## src/rtl/cpu54_pkg.sv

```systemverilog
// cpu54_pkg: shared register-file widths, named register addresses and word typedefs
package cpu54_pkg;
  localparam int REG_ADDR_W = 5;
  localparam int REG_NUM = 32;
  localparam int DATA_W = 32;
  typedef logic [REG_ADDR_W-1:0] reg_addr_t;
  typedef logic [DATA_W-1:0] word_t;
  localparam reg_addr_t REG_ZERO = 5'd0;
  localparam reg_addr_t REG_RA = 5'd31;
endpackage

```

## src/rtl/wr_decoder5_32.sv

```systemverilog
// wr_decoder5_32: 5-to-32 one-hot write-enable decoder, bit 0 masked so register 0 is never written
//   iAddr: destination register, iEn: write enable, oWe: per-register write enables
module wr_decoder5_32
  import cpu54_pkg::*;
(
  input  logic [REG_ADDR_W-1:0] iAddr,
  input  logic                  iEn,
  output logic [REG_NUM-1:0]    oWe
);
  always_comb begin
    oWe = '0;
    oWe[iAddr] = iEn;
    oWe[REG_ZERO] = 1'b0;
  end
endmodule

```

## src/rtl/reg_file32.sv

```systemverilog
// reg_file32: 32 x 32-bit register file, two combinational read ports, one write port, r0 reads zero
//   iClk/iRst_n: clock and async active-low reset; iWe/iWAddr/iWData: writeback port
//   iRAddr1/iRAddr2 -> oRData1/oRData2: operand reads; oWrote: pulse the cycle after a committed write
//   REG_FILE_BYPASS_EN: when defined, a read of the address being written returns iWData that cycle
module reg_file32
  import cpu54_pkg::*;
#(
  parameter int DATA_W = 32,
  parameter int ADDR_W = REG_ADDR_W
) (
  input  logic              iClk,
  input  logic              iRst_n,
  input  logic              iWe,
  input  logic [ADDR_W-1:0] iWAddr,
  input  logic [DATA_W-1:0] iWData,
  input  logic [ADDR_W-1:0] iRAddr1,
  input  logic [ADDR_W-1:0] iRAddr2,
  output logic [DATA_W-1:0] oRData1,
  output logic [DATA_W-1:0] oRData2,
  output logic              oWrote
);
  localparam int NREG = 1 << ADDR_W;
  logic [NREG-1:0] we;
  logic [DATA_W-1:0] regs [NREG];
  wr_decoder5_32 uDec (.iAddr(iWAddr), .iEn(iWe), .oWe(we));
  always_ff @(posedge iClk or negedge iRst_n) begin
    if (!iRst_n) begin
      for (int i = 0; i < NREG; i++) regs[i] <= '0;
      oWrote <= 1'b0;
    end else begin
      for (int i = 1; i < NREG; i++) if (we[i]) regs[i] <= iWData;
      oWrote <= |we;
    end
  end
`ifdef REG_FILE_BYPASS_EN
  assign oRData1 = (iRAddr1 == REG_ZERO) ? '0 : (iWe && iRAddr1 == iWAddr) ? iWData : regs[iRAddr1];
  assign oRData2 = (iRAddr2 == REG_ZERO) ? '0 : (iWe && iRAddr2 == iWAddr) ? iWData : regs[iRAddr2];
`else
  assign oRData1 = (iRAddr1 == REG_ZERO) ? '0 : regs[iRAddr1];
  assign oRData2 = (iRAddr2 == REG_ZERO) ? '0 : regs[iRAddr2];
`endif
endmodule
```

## config.mk

```make
export PLATFORM = asap7
export DESIGN_NAME = reg_file32
export DESIGN_NICKNAME = d
export VERILOG_FILES = /design/src/rtl/cpu54_pkg.sv /design/src/rtl/wr_decoder5_32.sv /design/src/rtl/reg_file32.sv
export SDC_FILE = /design/constraint.sdc
export NUM_CORES = 2
export LEC_CHECK = 0
export ABC_AREA = 1
export BUFFER_PORTS_ARGS = -buffer_cell BUFx4_ASAP7_75t_R
export CAP_MARGIN = 20
export CORE_ASPECT_RATIO = 1.5
export CORE_MARGIN = 1
export CORE_UTILIZATION = 64
export CORNER = TC
export CTS_CLUSTER_DIAMETER = 25
export CTS_CLUSTER_SIZE = 28
export DETAILED_ROUTE_END_ITERATION = 16
export PLACE_DENSITY = 0.83
export SLEW_MARGIN = 30
export SYNTH_ARGS = -nofsm -noshare
export SYNTH_HDL_FRONTEND = slang
export SYNTH_SLANG_ARGS = --single-unit
```

## constraint.sdc

```tcl
# times in ps, capacitances in fF
create_clock -name iClk -period 270 [get_ports iClk]
set_clock_uncertainty 10 [all_clocks]
set_input_delay 27 -clock iClk [delete_from_list [all_inputs] [get_ports iClk]]
set_output_delay 27 -clock iClk [all_outputs]
set_load 2 [all_outputs]
```

==> flow_metrics.env <==
export IMPL_status="finished, violations left"
export IMPL_violations="setup timing"
export IMPL_hold_violations=0
export IMPL_core_area_mm2=0.00164
export IMPL_gp_congestion=0.639
export IMPL_multiInputGateArea_um2=584
export IMPL_min_delay_start="iWData[19]"
export IMPL_drive_gt1_frac=0.242
export IMPL_reg2reg_depth=5
export IMPL_place_inst=10049
export IMPL_synth_cell_types=29
export IMPL_crit_start="regs[554]"
export IMPL_maxCapViolations=0
export IMPL_tightest_slew_ps=172
export IMPL_max_vdd_ir_drop_uv=7520
export IMPL_power_frac_comb=0.395
export IMPL_cts_buffer_depth=3
export IMPL_dpl_hpwl_mm=20.9
export IMPL_path_class="reg -> out"
export IMPL_regToRegSetupSlack_ps=92
export IMPL_dpl_instance_area_mm2=0.00116
export IMPL_period_share=1.31
export IMPL_seq_area_frac_synth=0.357
export IMPL_yosysWarnings=1
export IMPL_clk_pin_slew_ps=23
export IMPL_worst_r2r_endpoint="regs[561]"
export IMPL_drt_pass1_iterations=5
export IMPL_cts_tree="built"
export IMPL_p_sw_frac=0.367
export IMPL_avgSynthCellArea_um2=0.125
export IMPL_initial_core_util=0.645
export IMPL_cp_max_fo=2
export IMPL_grtUsageTotal=0.195
export IMPL_portBuffers=114
export IMPL_timing_hold_ws_ps=11.3
export IMPL_htreeDepth=2
export IMPL_wl_m4_mm=5.59
export IMPL_wl_per_cell_um=2.88
export IMPL_drc=0
export IMPL_num_vias=82554
export IMPL_insertion_delay_ps=91
export IMPL_die_area_mm2=0.00182
export IMPL_cp_slowest_cell="DFFASRHQNx1"
export IMPL_endpoint_kind="output pin"
export IMPL_num_antenna_cells=0
export IMPL_top_layer="M7"
export IMPL_syn_area_mm2=0.00106
export IMPL_fin_nets=10016
export IMPL_cts_num_sinks=993
export IMPL_synthCells=8422
export IMPL_grt_overflow=0
export IMPL_final_cells=10426
export IMPL_wl_m3_mm=15.8
export IMPL_io_pins=115
export IMPL_setup_ws_ps=-84.5
export IMPL_max_slew_margin=0.462
export IMPL_root_buffer="BUFx16f"
export IMPL_cts_made_buffers=41
export IMPL_routed_wl_mm=30.0
export IMPL_chipHeight_um=51.7
export IMPL_post_place_ws_ps=-62.4
export IMPL_drt_iter0_drc=1834
export IMPL_crit_required_ps=233
export IMPL_p_switching_mw=5.00
export IMPL_grt_pass1_vias=73537
export IMPL_seqPwrFrac=0.384
export IMPL_fin_area_mm2=0.00121
export IMPL_crit_family="flip-flops"
export IMPL_grt_pass1_wl_mm=43.8
export IMPL_ys_ff_latch=993
export IMPL_p_leak_nw=934
export IMPL_grt_max_degree=98
export IMPL_p_clk_frac=0.221
export IMPL_hold_depth=4
export IMPL_p_per_area_mw_per_mm2=11200
export IMPL_area_delta_synth_final_pct=14.6
export IMPL_seqCellArea_um2=376
export IMPL_fmax_ghz=2.82
export IMPL_finalSetupViolCount=64
export IMPL_ant_nets=0
export IMPL_min_delay_worst_endpoint="regs[211]"
export IMPL_p_total_mw=13.6
export IMPL_vias_per_cell=7.92
export IMPL_critPathBufInv=2
export IMPL_num_rows=183
export IMPL_slowest_delay_ps=71
export IMPL_crit_path_start_kind="flip-flop"
export IMPL_hp_class="in -> reg"
export IMPL_wl_m2_mm=7.50
export IMPL_cp_arrival_ps=318
export IMPL_internal_power_mw=8.60
export IMPL_r2r_start="regs[561]"
export IMPL_min_period_ps=355
export IMPL_rsz0062_at_grt="yes"
export IMPL_report_final_slew_viol_count=0
export IMPL_die_w_um=35.2
export IMPL_worstPathCellList="INVx2 > NAND2x1 > AOI21x1 > OAI21x1 > AOI21x1 > OAI21x1 > NAND2x1 > BUFx4f"
export IMPL_nFillCells=7898
-- per-layer routing --
layer / vias up / GRT usage
M7: - / 0.000121
M6: 2 / 0.000239
M5: 25 / 0.0419
M4: 682 / 0.0538
M3: 7968 / 0.433
M2: 45084 / 0.421
M1: 28793 / -
-- through the flow --
step                      setup TNS [ps]  utilization
after floorplan                        0            -
after global placement             -8775        0.708
after detailed placement          -10278        0.708
after CTS                          -4772        0.734
after global routing               -4850        0.740
final                              -4196        0.740
-- logic make-up (layout without fill, tap and decap cells) --
family	count (synthesis)	count (layout)	share of synthesized area
buffers and inverters	1463	2017	0.0908
and+or+nand+nor	3110	3110	0.260
AOI/OAI and AO/OA	2855	2855	0.293
other	1	993	0.0000414
DFF	993	993	0.357
-- how the worst max path moves through the flow --
stage               cells after the start     endpoint  slack, ps
floorplan                               9  oRData2[11]         11
global placement                       11   oRData1[9]        -62
detailed placement                     11   oRData1[9]        -62
CTS                                     8  oRData2[10]        -87
global route                            8  oRData2[10]        -95
finish                                  8  oRData2[10]        -85
-- cells in the mapped netlist (all sizes together) --
cell	instances	area, um2
NAND3	4	0.904
AOI21	711	82.9
DFFASRHQN	993	376
OA21	288	29.4
NOR2	1265	111
NOR3	5	0.802
OAI21	1152	134
TIEHI	1	0.0437
AO21	704	62.1
OR3	1	0.0875
NAND2	1290	114
INV	764	34.2
AND2	512	44.8
BUF	699	61.7
AND3	33	2.89
-- what timing repair did --
item	4_1_cts	5_1_grt
endpoints found under the hold margin	1032	3
setup buffers	172	74
pin swaps	287	136
hold buffers	81	1
cloned	0	2
setup endpoints to repair	64	64
gates resized for setup	239	100
-- worst register-to-register path: stages (launching register included) --
cell and delay (ps):
DFFASRHQNx1 68, BUFx3 25, BUFx3 17, BUFx3 17, NOR2x1 10, AO21x1 17
-- cells in the final DEF, fill, tap and decap left out, types with 33 or more instances in the layout --
master,count
NAND2x1,1263
NOR2x1,1261
OAI21x1,1152
DFFASRHQNx1,993
TIEHIx1,993
AOI21x1,711
AO21x1,670
BUFx3,613
AND2x2,512
INVx1,470
BUFx6f,363
OA21x2,288
INVx2,281
BUFx2,82
BUFx4f,56
BUFx24,48
BUFx4,46
AO21x2,34
AND3x1,33
-- power groups by stage --
stage                     registers, mW  logic [mW]  clock network (mW)
final                              5.22        5.37                3.01
after global routing               5.26        5.56                3.09
after CTS                          5.21        5.19                2.98
after detailed placement           5.29        4.85                   0
after global placement             5.28        4.78                   0
after floorplan                    5.23        4.01                   0
-- state kept, by name, summed over array words and instances (netlist names) --
| name | flops |
|---|---|
| oWrote | 1 |
| regs | 992 |
-- cell type report --
type	instances	share of cell area
tap	458	0.0110
timing repair inverter	1	0.0000964
timing repair buffer	1207	0.112
tie	993	0.0359
clock buffer	43	0.0151
sequential	993	0.311
multi-input combinational	5965	0.482
clock inverter	2	0.000434
inverter	764	0.0319
No activity file was read; power rests on OpenSTA's default activity.
